===== src/rtl/cmd_frame_pkg.sv =====
// Shared definitions for the command-frame controller: opcode values,
// the controller/serializer state encoding and small decode helpers.
package cmd_frame_pkg;

    localparam logic [7:0] OP_WRITE     = 8'hAA;
    localparam logic [7:0] OP_READ      = 8'hBB;
    localparam logic [7:0] OP_ALU_OPS   = 8'hCC;
    localparam logic [7:0] OP_ALU_NOOPS = 8'hDD;
    localparam logic [7:0] OP_BURST     = 8'hEE;

    // One encoding is shared by the frame FSM and the TX serializer so both
    // can be read against the same state names; IDLE doubles as the
    // serializer's "nothing to send" state.
    typedef enum logic [3:0] {
        IDLE,
        GET_ADDR,
        GET_DATA,
        GET_CNT,
        GET_A,
        GET_B,
        GET_FUN,
        RD_WAIT,
        ALU_WAIT,
        TX_LOAD,
        TX_WAIT_HI,
        TX_WAIT_LO
    } state_e;

    // Which command owns the frame; the address/data states are shared
    // between write, read and burst, so the frame FSM needs to remember it.
    typedef enum logic [1:0] {
        CMD_NONE,
        CMD_WRITE,
        CMD_READ,
        CMD_BURST
    } cmd_e;

    // True in every state that is waiting for another RX word of a frame.
    function automatic logic isGetState(input state_e s);
        logic result;
        case (s)
            GET_ADDR, GET_DATA, GET_CNT, GET_A, GET_B, GET_FUN: result = 1'b1;
            default:                                            result = 1'b0;
        endcase
        return result;
    endfunction

endpackage


===== src/rtl/cmd_tx_seq.sv =====
// TX word serializer: sends one or two DATA_WIDTH words (low word first)
// using the TX_Valid / Busy handshake, then reports completion.
module cmd_tx_seq
    import cmd_frame_pkg::*;
#(
    parameter int DATA_WIDTH = 8
) (
    input  logic                      clock_i,
    input  logic                      reset_i,
    input  logic                      start_i,
    input  logic [2*DATA_WIDTH-1:0]   word_i,
    input  logic                      twoWords_i,
    input  logic                      busy_i,
    output logic [DATA_WIDTH-1:0]     pData_o,
    output logic                      valid_o,
    output logic                      done_o
);

    state_e                    state_q, state_d;
    logic [2*DATA_WIDTH-1:0]   buf_q, buf_d;
    logic                      twoWords_q, twoWords_d;
    logic                      wordIdx_q, wordIdx_d;

    // Handshake sequencing: load the payload on start, present a word while
    // the transmitter is free, then wait for its busy pulse to rise and fall
    // before moving to the next word or signalling completion.
    always_comb begin
        state_d    = state_q;
        buf_d      = buf_q;
        twoWords_d = twoWords_q;
        wordIdx_d  = wordIdx_q;
        pData_o    = '0;
        valid_o    = 1'b0;
        done_o     = 1'b0;
        case (state_q)
            IDLE: begin
                if (start_i) begin
                    buf_d      = word_i;
                    twoWords_d = twoWords_i;
                    wordIdx_d  = 1'b0;
                    state_d    = TX_LOAD;
                end
            end
            TX_LOAD: begin
                if (!busy_i) begin
                    valid_o = 1'b1;
                    pData_o = wordIdx_q ? buf_q[2*DATA_WIDTH-1:DATA_WIDTH]
                                        : buf_q[DATA_WIDTH-1:0];
                    state_d = TX_WAIT_HI;
                end
            end
            TX_WAIT_HI: begin
                if (busy_i) begin
                    state_d = TX_WAIT_LO;
                end
            end
            TX_WAIT_LO: begin
                if (!busy_i) begin
                    if (twoWords_q && !wordIdx_q) begin
                        wordIdx_d = 1'b1;
                        state_d   = TX_LOAD;
                    end else begin
                        done_o  = 1'b1;
                        state_d = IDLE;
                    end
                end
            end
            default: state_d = IDLE;
        endcase
    end

    // Serializer state and payload registers, cleared by reset even mid-word.
    always_ff @(posedge clock_i) begin
        if (reset_i) begin
            state_q    <= IDLE;
            buf_q      <= '0;
            twoWords_q <= 1'b0;
            wordIdx_q  <= 1'b0;
        end else begin
            state_q    <= state_d;
            buf_q      <= buf_d;
            twoWords_q <= twoWords_d;
            wordIdx_q  <= wordIdx_d;
        end
    end

endmodule


===== src/rtl/cmd_frame_ctrl.sv =====
// Command-frame controller: decodes RX command frames, drives the register
// file and ALU, and hands read/ALU results to the TX serializer.
// Optional feature: define CMD_TIMEOUT_EN to abort a frame (Err pulse,
// back to IDLE) after TIMEOUT_CYCLES cycles without an RX word.
module cmd_frame_ctrl
    import cmd_frame_pkg::*;
#(
    parameter int DATA_WIDTH     = 8,
    parameter int ADDR_WIDTH     = 4,
    parameter int FUN_WIDTH      = 4,
    parameter int TIMEOUT_CYCLES = 1024
) (
    input  logic                      CmdCtrl_CLK,
    input  logic                      CmdCtrl_RST,
    input  logic [DATA_WIDTH-1:0]     CmdCtrl_RX_PData,
    input  logic                      CmdCtrl_RX_Valid,
    input  logic [DATA_WIDTH-1:0]     CmdCtrl_RdData,
    input  logic                      CmdCtrl_RdData_Valid,
    input  logic [2*DATA_WIDTH-1:0]   CmdCtrl_ALU_Out,
    input  logic                      CmdCtrl_ALU_Valid,
    input  logic                      CmdCtrl_Busy,
    output logic [DATA_WIDTH-1:0]     CmdCtrl_TX_PData,
    output logic                      CmdCtrl_TX_Valid,
    output logic [DATA_WIDTH-1:0]     CmdCtrl_WrData,
    output logic [ADDR_WIDTH-1:0]     CmdCtrl_Addr,
    output logic                      CmdCtrl_Wr_en,
    output logic                      CmdCtrl_Rd_en,
    output logic [FUN_WIDTH-1:0]      CmdCtrl_ALU_Fun,
    output logic                      CmdCtrl_ALU_en,
    output logic                      CmdCtrl_CLK_en,
    output logic                      CmdCtrl_CLK_div_en,
    output logic                      CmdCtrl_Err
);

    // Burst count is one bit wider so that N = 0 can stand for 2^DATA_WIDTH.
    localparam logic [DATA_WIDTH:0] BURST_FULL = {1'b1, {DATA_WIDTH{1'b0}}};
    localparam logic [DATA_WIDTH:0] BURST_LAST = (DATA_WIDTH+1)'(1);

    state_e                    state_q, state_d;
    cmd_e                      cmd_q, cmd_d;
    logic [ADDR_WIDTH-1:0]     addr_q, addr_d;
    logic [ADDR_WIDTH-1:0]     nextAddr_q, nextAddr_d;
    logic [DATA_WIDTH-1:0]     wrData_q, wrData_d;
    logic [DATA_WIDTH:0]       burstCnt_q, burstCnt_d;
    logic [FUN_WIDTH-1:0]      fun_q, fun_d;
    logic                      wrEn_q, wrEn_d;
    logic                      rdEn_q, rdEn_d;
    logic                      aluEn_q, aluEn_d;
    logic                      clkEn_q, clkEn_d;
    logic                      err_q, err_d;

    logic                      txStart;
    logic [2*DATA_WIDTH-1:0]   txWord;
    logic                      txTwoWords;
    logic                      txDone;
    logic                      timeoutHit;

    logic [7:0]                rxOpcode;
    logic [ADDR_WIDTH-1:0]     rxAddr;

    assign rxOpcode = CmdCtrl_RX_PData[7:0];
    assign rxAddr   = CmdCtrl_RX_PData[ADDR_WIDTH-1:0];

`ifdef CMD_TIMEOUT_EN
    localparam int TW = $clog2(TIMEOUT_CYCLES + 1);

    logic [TW-1:0] idleCnt_q, idleCnt_d;

    // Count silent cycles while a frame is half-received; any RX word or
    // leaving the GET_* states restarts the count.
    always_comb begin
        idleCnt_d  = '0;
        timeoutHit = 1'b0;
        if (isGetState(state_q) && !CmdCtrl_RX_Valid) begin
            idleCnt_d = idleCnt_q + 1'b1;
            if (idleCnt_q == TW'(TIMEOUT_CYCLES - 1)) begin
                timeoutHit = 1'b1;
                idleCnt_d  = '0;
            end
        end
    end

    // Silent-cycle counter register.
    always_ff @(posedge CmdCtrl_CLK) begin
        if (CmdCtrl_RST) begin
            idleCnt_q <= '0;
        end else begin
            idleCnt_q <= idleCnt_d;
        end
    end
`else
    assign timeoutHit = 1'b0;
`endif

    // Frame decoding: one state step per accepted RX word; strobes are
    // registered so each fires in the cycle after the word that caused it.
    always_comb begin
        state_d    = state_q;
        cmd_d      = cmd_q;
        addr_d     = addr_q;
        nextAddr_d = nextAddr_q;
        wrData_d   = wrData_q;
        burstCnt_d = burstCnt_q;
        fun_d      = fun_q;
        wrEn_d     = 1'b0;
        rdEn_d     = 1'b0;
        aluEn_d    = 1'b0;
        err_d      = 1'b0;
        clkEn_d    = clkEn_q;
        txStart    = 1'b0;
        txWord     = '0;
        txTwoWords = 1'b0;
        case (state_q)
            IDLE: begin
                if (CmdCtrl_RX_Valid) begin
                    case (rxOpcode)
                        OP_WRITE: begin
                            cmd_d   = CMD_WRITE;
                            state_d = GET_ADDR;
                        end
                        OP_READ: begin
                            cmd_d   = CMD_READ;
                            state_d = GET_ADDR;
                        end
                        OP_BURST: begin
                            cmd_d   = CMD_BURST;
                            state_d = GET_ADDR;
                        end
                        OP_ALU_OPS: begin
                            cmd_d   = CMD_NONE;
                            state_d = GET_A;
                        end
                        OP_ALU_NOOPS: begin
                            cmd_d   = CMD_NONE;
                            state_d = GET_FUN;
                        end
                        default: begin
                            cmd_d = CMD_NONE;
                            err_d = 1'b1;
                        end
                    endcase
                end
            end
            GET_ADDR: begin
                if (CmdCtrl_RX_Valid) begin
                    nextAddr_d = rxAddr;
                    case (cmd_q)
                        CMD_READ: begin
                            addr_d  = rxAddr;
                            rdEn_d  = 1'b1;
                            state_d = RD_WAIT;
                        end
                        CMD_BURST: state_d = GET_CNT;
                        default:   state_d = GET_DATA;
                    endcase
                end
            end
            GET_CNT: begin
                if (CmdCtrl_RX_Valid) begin
                    burstCnt_d = (CmdCtrl_RX_PData == '0) ? BURST_FULL
                                                          : {1'b0, CmdCtrl_RX_PData};
                    state_d    = GET_DATA;
                end
            end
            GET_DATA: begin
                if (CmdCtrl_RX_Valid) begin
                    addr_d   = nextAddr_q;
                    wrData_d = CmdCtrl_RX_PData;
                    wrEn_d   = 1'b1;
                    if (cmd_q == CMD_BURST) begin
                        nextAddr_d = nextAddr_q + 1'b1;
                        burstCnt_d = burstCnt_q - 1'b1;
                        if (burstCnt_q == BURST_LAST) begin
                            state_d = IDLE;
                        end
                    end else begin
                        state_d = IDLE;
                    end
                end
            end
            GET_A: begin
                if (CmdCtrl_RX_Valid) begin
                    addr_d   = '0;
                    wrData_d = CmdCtrl_RX_PData;
                    wrEn_d   = 1'b1;
                    state_d  = GET_B;
                end
            end
            GET_B: begin
                if (CmdCtrl_RX_Valid) begin
                    addr_d   = ADDR_WIDTH'(1);
                    wrData_d = CmdCtrl_RX_PData;
                    wrEn_d   = 1'b1;
                    state_d  = GET_FUN;
                end
            end
            GET_FUN: begin
                if (CmdCtrl_RX_Valid) begin
                    fun_d   = CmdCtrl_RX_PData[FUN_WIDTH-1:0];
                    aluEn_d = 1'b1;
                    clkEn_d = 1'b1;
                    state_d = ALU_WAIT;
                end
            end
            RD_WAIT: begin
                if (CmdCtrl_RdData_Valid) begin
                    txStart    = 1'b1;
                    txWord     = {{DATA_WIDTH{1'b0}}, CmdCtrl_RdData};
                    txTwoWords = 1'b0;
                    state_d    = TX_LOAD;
                end
            end
            ALU_WAIT: begin
                if (CmdCtrl_ALU_Valid) begin
                    clkEn_d    = 1'b0;
                    txStart    = 1'b1;
                    txWord     = CmdCtrl_ALU_Out;
                    txTwoWords = 1'b1;
                    state_d    = TX_LOAD;
                end
            end
            // The serializer owns the detailed TX handshake; the frame FSM
            // parks here (ignoring RX) until it reports the last word sent.
            TX_LOAD: begin
                if (txDone) begin
                    state_d = IDLE;
                end
            end
            default: state_d = IDLE;
        endcase
        if (timeoutHit) begin
            state_d = IDLE;
            cmd_d   = CMD_NONE;
            err_d   = 1'b1;
        end
    end

    // Frame state, holding registers and registered strobes; reset clears
    // everything so a frame or transmission in flight is abandoned.
    always_ff @(posedge CmdCtrl_CLK) begin
        if (CmdCtrl_RST) begin
            state_q    <= IDLE;
            cmd_q      <= CMD_NONE;
            addr_q     <= '0;
            nextAddr_q <= '0;
            wrData_q   <= '0;
            burstCnt_q <= '0;
            fun_q      <= '0;
            wrEn_q     <= 1'b0;
            rdEn_q     <= 1'b0;
            aluEn_q    <= 1'b0;
            clkEn_q    <= 1'b0;
            err_q      <= 1'b0;
        end else begin
            state_q    <= state_d;
            cmd_q      <= cmd_d;
            addr_q     <= addr_d;
            nextAddr_q <= nextAddr_d;
            wrData_q   <= wrData_d;
            burstCnt_q <= burstCnt_d;
            fun_q      <= fun_d;
            wrEn_q     <= wrEn_d;
            rdEn_q     <= rdEn_d;
            aluEn_q    <= aluEn_d;
            clkEn_q    <= clkEn_d;
            err_q      <= err_d;
        end
    end

    cmd_tx_seq #(
        .DATA_WIDTH (DATA_WIDTH)
    ) u_txSeq (
        .clock_i    (CmdCtrl_CLK),
        .reset_i    (CmdCtrl_RST),
        .start_i    (txStart),
        .word_i     (txWord),
        .twoWords_i (txTwoWords),
        .busy_i     (CmdCtrl_Busy),
        .pData_o    (CmdCtrl_TX_PData),
        .valid_o    (CmdCtrl_TX_Valid),
        .done_o     (txDone)
    );

    assign CmdCtrl_WrData     = wrData_q;
    assign CmdCtrl_Addr       = addr_q;
    assign CmdCtrl_Wr_en      = wrEn_q;
    assign CmdCtrl_Rd_en      = rdEn_q;
    assign CmdCtrl_ALU_Fun    = fun_q;
    assign CmdCtrl_ALU_en     = aluEn_q;
    assign CmdCtrl_CLK_en     = clkEn_q;
    assign CmdCtrl_Err        = err_q;
    assign CmdCtrl_CLK_div_en = 1'b1;

endmodule


===== config.mk =====
export PLATFORM = ihp-sg13g2
export DESIGN_NAME = cmd_frame_ctrl
export DESIGN_NICKNAME = d
export VERILOG_FILES = /design/src/rtl/cmd_frame_pkg.sv /design/src/rtl/cmd_tx_seq.sv /design/src/rtl/cmd_frame_ctrl.sv
export SDC_FILE = /design/constraint.sdc
export NUM_CORES = 1
export LEC_CHECK = 0
export BUFFER_PORTS_ARGS = -buffer_cell sg13g2_buf_4
export CORE_MARGIN = 22
export CORE_UTILIZATION = 50
export DETAILED_ROUTE_END_ITERATION = 6
export HOLD_SLACK_MARGIN = 0.02
export PLACE_DENSITY = 0.73
export SETUP_SLACK_MARGIN = 0.1
export SYNTH_ARGS = -nofsm -noshare
export SYNTH_HDL_FRONTEND = slang
export SYNTH_SLANG_ARGS = --single-unit

===== constraint.sdc =====
create_clock -name CmdCtrl_CLK -period 2.7 [get_ports CmdCtrl_CLK]
set_clock_uncertainty 0.2 [all_clocks]
set_input_delay 0.135 -clock CmdCtrl_CLK [delete_from_list [all_inputs] [get_ports CmdCtrl_CLK]]
set_output_delay 0.135 -clock CmdCtrl_CLK [all_outputs]
set_load 0.005 [all_outputs]

==> results by group <==
Timing
  – Final setup fails: 0
  – Setup TNS: 0 ns
  – Peak Freq: approximately 460 MHz
  – Pins Over Slew Limit: 0
  – Tcrit/Tclk final: 0.797
  – Final min period: between 2 and 2.5 ns
  – RSZ-0062 raised after global routing: false
  – Hold Slack: between 0.08 and 0.09 ns
  – Max-slew headroom: 0.848
  – Max-fanout violation count: 1
  – Final hold violation count: 0
  – Tightest Pin Transition: roughly 0.38 ns

CTS
  – Clock Latency Late Sink: 0.33 ns
  – CTS tree: built
  – Post-CTS Resized: 0
  – Clock tree buffer depth: 2
  – Sink Count: 61
  – Clock transition at path regs: 0.03 ns
  – Root Buffer: buf_4
  – Htree depth: 4
  – Number of buffers created by CTS: 17

Setup path
  – Reg2reg start: state_q[1]
  – Slowest stage delay, CP: ~0.42 ns
  – Delay-heaviest family, CP: buffers and inverters
  – Startpoint Class: flip-flop
  – Critical path buffers and inverters: 4
  – Cell mode on critical path: buf_1
  – Crit. End Element: flip-flop
  – WS Path Type: reg -> reg
  – Worst Setup SP: state_q[1]
  – Worst-path cell chain: inv_1, and4_1, o21ai_1, buf_1, buf_1, a221oi_1, dlygate4sd3_1, nor3_1
  – Critical path data required time: between 2 and 3 ns
  – Data arrival time of the worst path: 2.15 ns
  – CP max FO: 8
  – Critical-path top delay cell: dlygate4sd3_1

Power and ir drop
  – P_leak: between 300 and 400 nW
  – Comb pwr share: 0.089
  – Cell internal pwr: 0.00179 W
  – Clk pwr share: 0.331
  – Peak VDD IR: between 0.002 and 0.003 V
  – Sw power: between 0.0003 and 0.0004 W
  – Share of total power in sequential cells: 0.581
  – Switching fraction of total power: 0.170
  – Power Density: about 240 nW/um^2

Routing
  – Metal2 WL: 8.11 mm
  – DR pass1 iterations: 4
  – Antenna-violating nets left: 0
  – Total wire length: between 10 and 15 mm
  – Via density per instance: 5.93
  – Wirelength per Cell: 23.6 um
  – Number of DRC markers in iteration 0: approximately 250
  – Drt drc: 0
  – Metal3 wire len: ~6.1 mm
  – Metal4 WL: about 550 um
  – Top Layer Used: Metal5
  – DR vias: about 3.7k

Die
  – Row cnt: 30
  – TAP cells: 0
  – Die Span X: 159 um
  – Core area: roughly 13,000 um^2
  – Starting Density: 0.510
  – DIE AREA: 25,400 um^2
  – Die Y: around 160 um
  – I/O pin cnt: ~70

Logic synthesis
  – Number of synthesized register bits: between 60 and 70
  – Synth cell types: 32
  – Mapped Area: roughly 6700 um^2
  – Warnings, synthesis: 1
  – Gate Count Post-Synth: 450
  – Mean post-synth cell area: around 15 um^2
  – Post-synthesis sequential area ratio: 0.448

Cells and area
  – Commonest non-fill, non-tap cell in the layout: buf_4
  – Area grow syn2layout: 32.8%
  – Share of layout cells above drive strength 1: 0.141
  – Final nets: around 660
  – Commonest cells after routing, fill and taps aside: buf_4, tiehi, dfrbpq_1
  – N_diodes: 0
  – Final Core Density: 0.678

GRT
  – Overflow after GRT: 0
  – Largest net degree at the start of global routing: 17
  – First-pass GRT wire length: 23.5 mm
  – Total GRT Usage: 0.0802
  – Number of global-route vias before repair: roughly 3.7k
  – Antenna violations before repair: 0

Outcome
  – Failing checks: fanout limit
  – Status: complete, but fails checks

Placement
  – Port buffer count: 67
  – GPL Wtd Cong: around 0.52
  – DP HPWL: 11.2 mm

Flow run
  – Max-Cap Viols: 0

Worst hold path
  – Min-delay src: CmdCtrl_ALU_Valid
  – Tightest Hold Check Type: in -> reg
## registers in the layout (all words and copies together), names as in the netlist
signal	flops
CmdCtrl_Wr_en	1
CmdCtrl_Rd_en	1
CmdCtrl_ALU_Fun	4
CmdCtrl_Addr	4
CmdCtrl_CLK_en	1
u_txSeq.state_q	3
cmd_q	2
state_q	4
CmdCtrl_Err	1
u_txSeq.twoWords_q	1
burstCnt_q	9
nextAddr_q	4
CmdCtrl_WrData	8
u_txSeq.buf_q	16
u_txSeq.wordIdx_q	1
CmdCtrl_ALU_en	1
## cell families after synthesis
| logic type | share of synthesized area |
|---|---|
| AO/OA/AOI/OAI | 0.174 |
| AND/OR/NAND/NOR | 0.274 |
| buffers and inverters | 0.0819 |
| other | 0.00109 |
| XOR/XNOR | 0.00653 |
| flip-flops | 0.448 |
| multiplexers | 0.0136 |
## metrics by stage
step                cell area, um^2  std cells  power, W  worst slack (ns)
finish                         8860        624   0.00215             0.549
global route                   8860        624   0.00222             0.428
CTS                            8860        624   0.00216             0.577
detailed placement             7850        567   0.00142             0.937
global placement               7850        567   0.00142             0.961
floorplan                      7110        511   0.00136              1.41
## what timing repair did
action                                 CTS  global route
hold buffers                            37             0
endpoints found under the hold margin   57             0
setup buffers                            0             0
## synth_stat cells
cell      number  area, um^2
a21o_1         5        63.5
a21oi_1       42         381
a221oi_1      12         174
a22oi_1       20         217
and2_1        13         118
and3_1         3        38.1
and4_1         1        14.5
buf_1         21         152
buf_16         1        45.4
buf_2         11        99.8
buf_4          7         102
buf_8          3        70.8
dfrbpq_1      61        2990
inv_1         14        76.2
mux2_1         5        90.7
nand2_1       33         240
nand2b_1      19         172
nand3_1       14         127
nand3b_1       3        38.1
nand4_1        3        32.7
nor2_1        46         334
nor2_2         3        32.7
nor2b_1       28         254
nor3_1        29         263
nor3_2         1        16.3
nor4_1         2        21.8
o21ai_1       36         327
or2_1          2        18.1
or3_1          4        50.8
or4_1          4        58.1
tiehi          1        7.26
xnor2_1        3        43.5
## worst min-delay path, stage by stage
cell and delay, ns:
buf_4 0.06, and4_1 0.16, nand2b_1 0.12, a21oi_1 0.08
## per-layer routing
metal,vias up,GRT usage
Metal3,119,0.120
Metal5,-,0
Metal4,6,0
Metal2,1684,0.212
Metal1,1889,-
## final cells by class
cell class	instances	area (um^2)
clock buffers	17	392
clock inverters	3	16.3
fillers	658	4210
inverters	14	76.2
multi-input cells	331	3130
flip-flops and latches	61	2990
tie cells	62	450
repair buffers	136	1810
## power groups by stage
stage	sequential, W	combinational (W)	clock [W]
finish	0.00125	0.000191	0.000712
CTS	0.00125	0.000187	0.000727
floorplan	0.00126	0.000104	0
detailed placement	0.00126	0.000160	0
global route	0.00125	0.000208	0.000766
global placement	0.00126	0.000158	0
## path summary, 6_finish.rpt
| check | slack [ns] | cells past startpoint | to |
|---|---|---|---|
| worst max-delay path | 0.55 | 8 | u_txSeq.buf_q[1] |
| worst min-delay path | 0.09 | 4 | CmdCtrl_CLK_en |
| worst max register to register | 0.55 | 8 | u_txSeq.buf_q[1] |
| worst min register to register | 0.11 | 2 | CmdCtrl_Addr[0] |
Note: power is estimated with default switching activity, not from simulation.
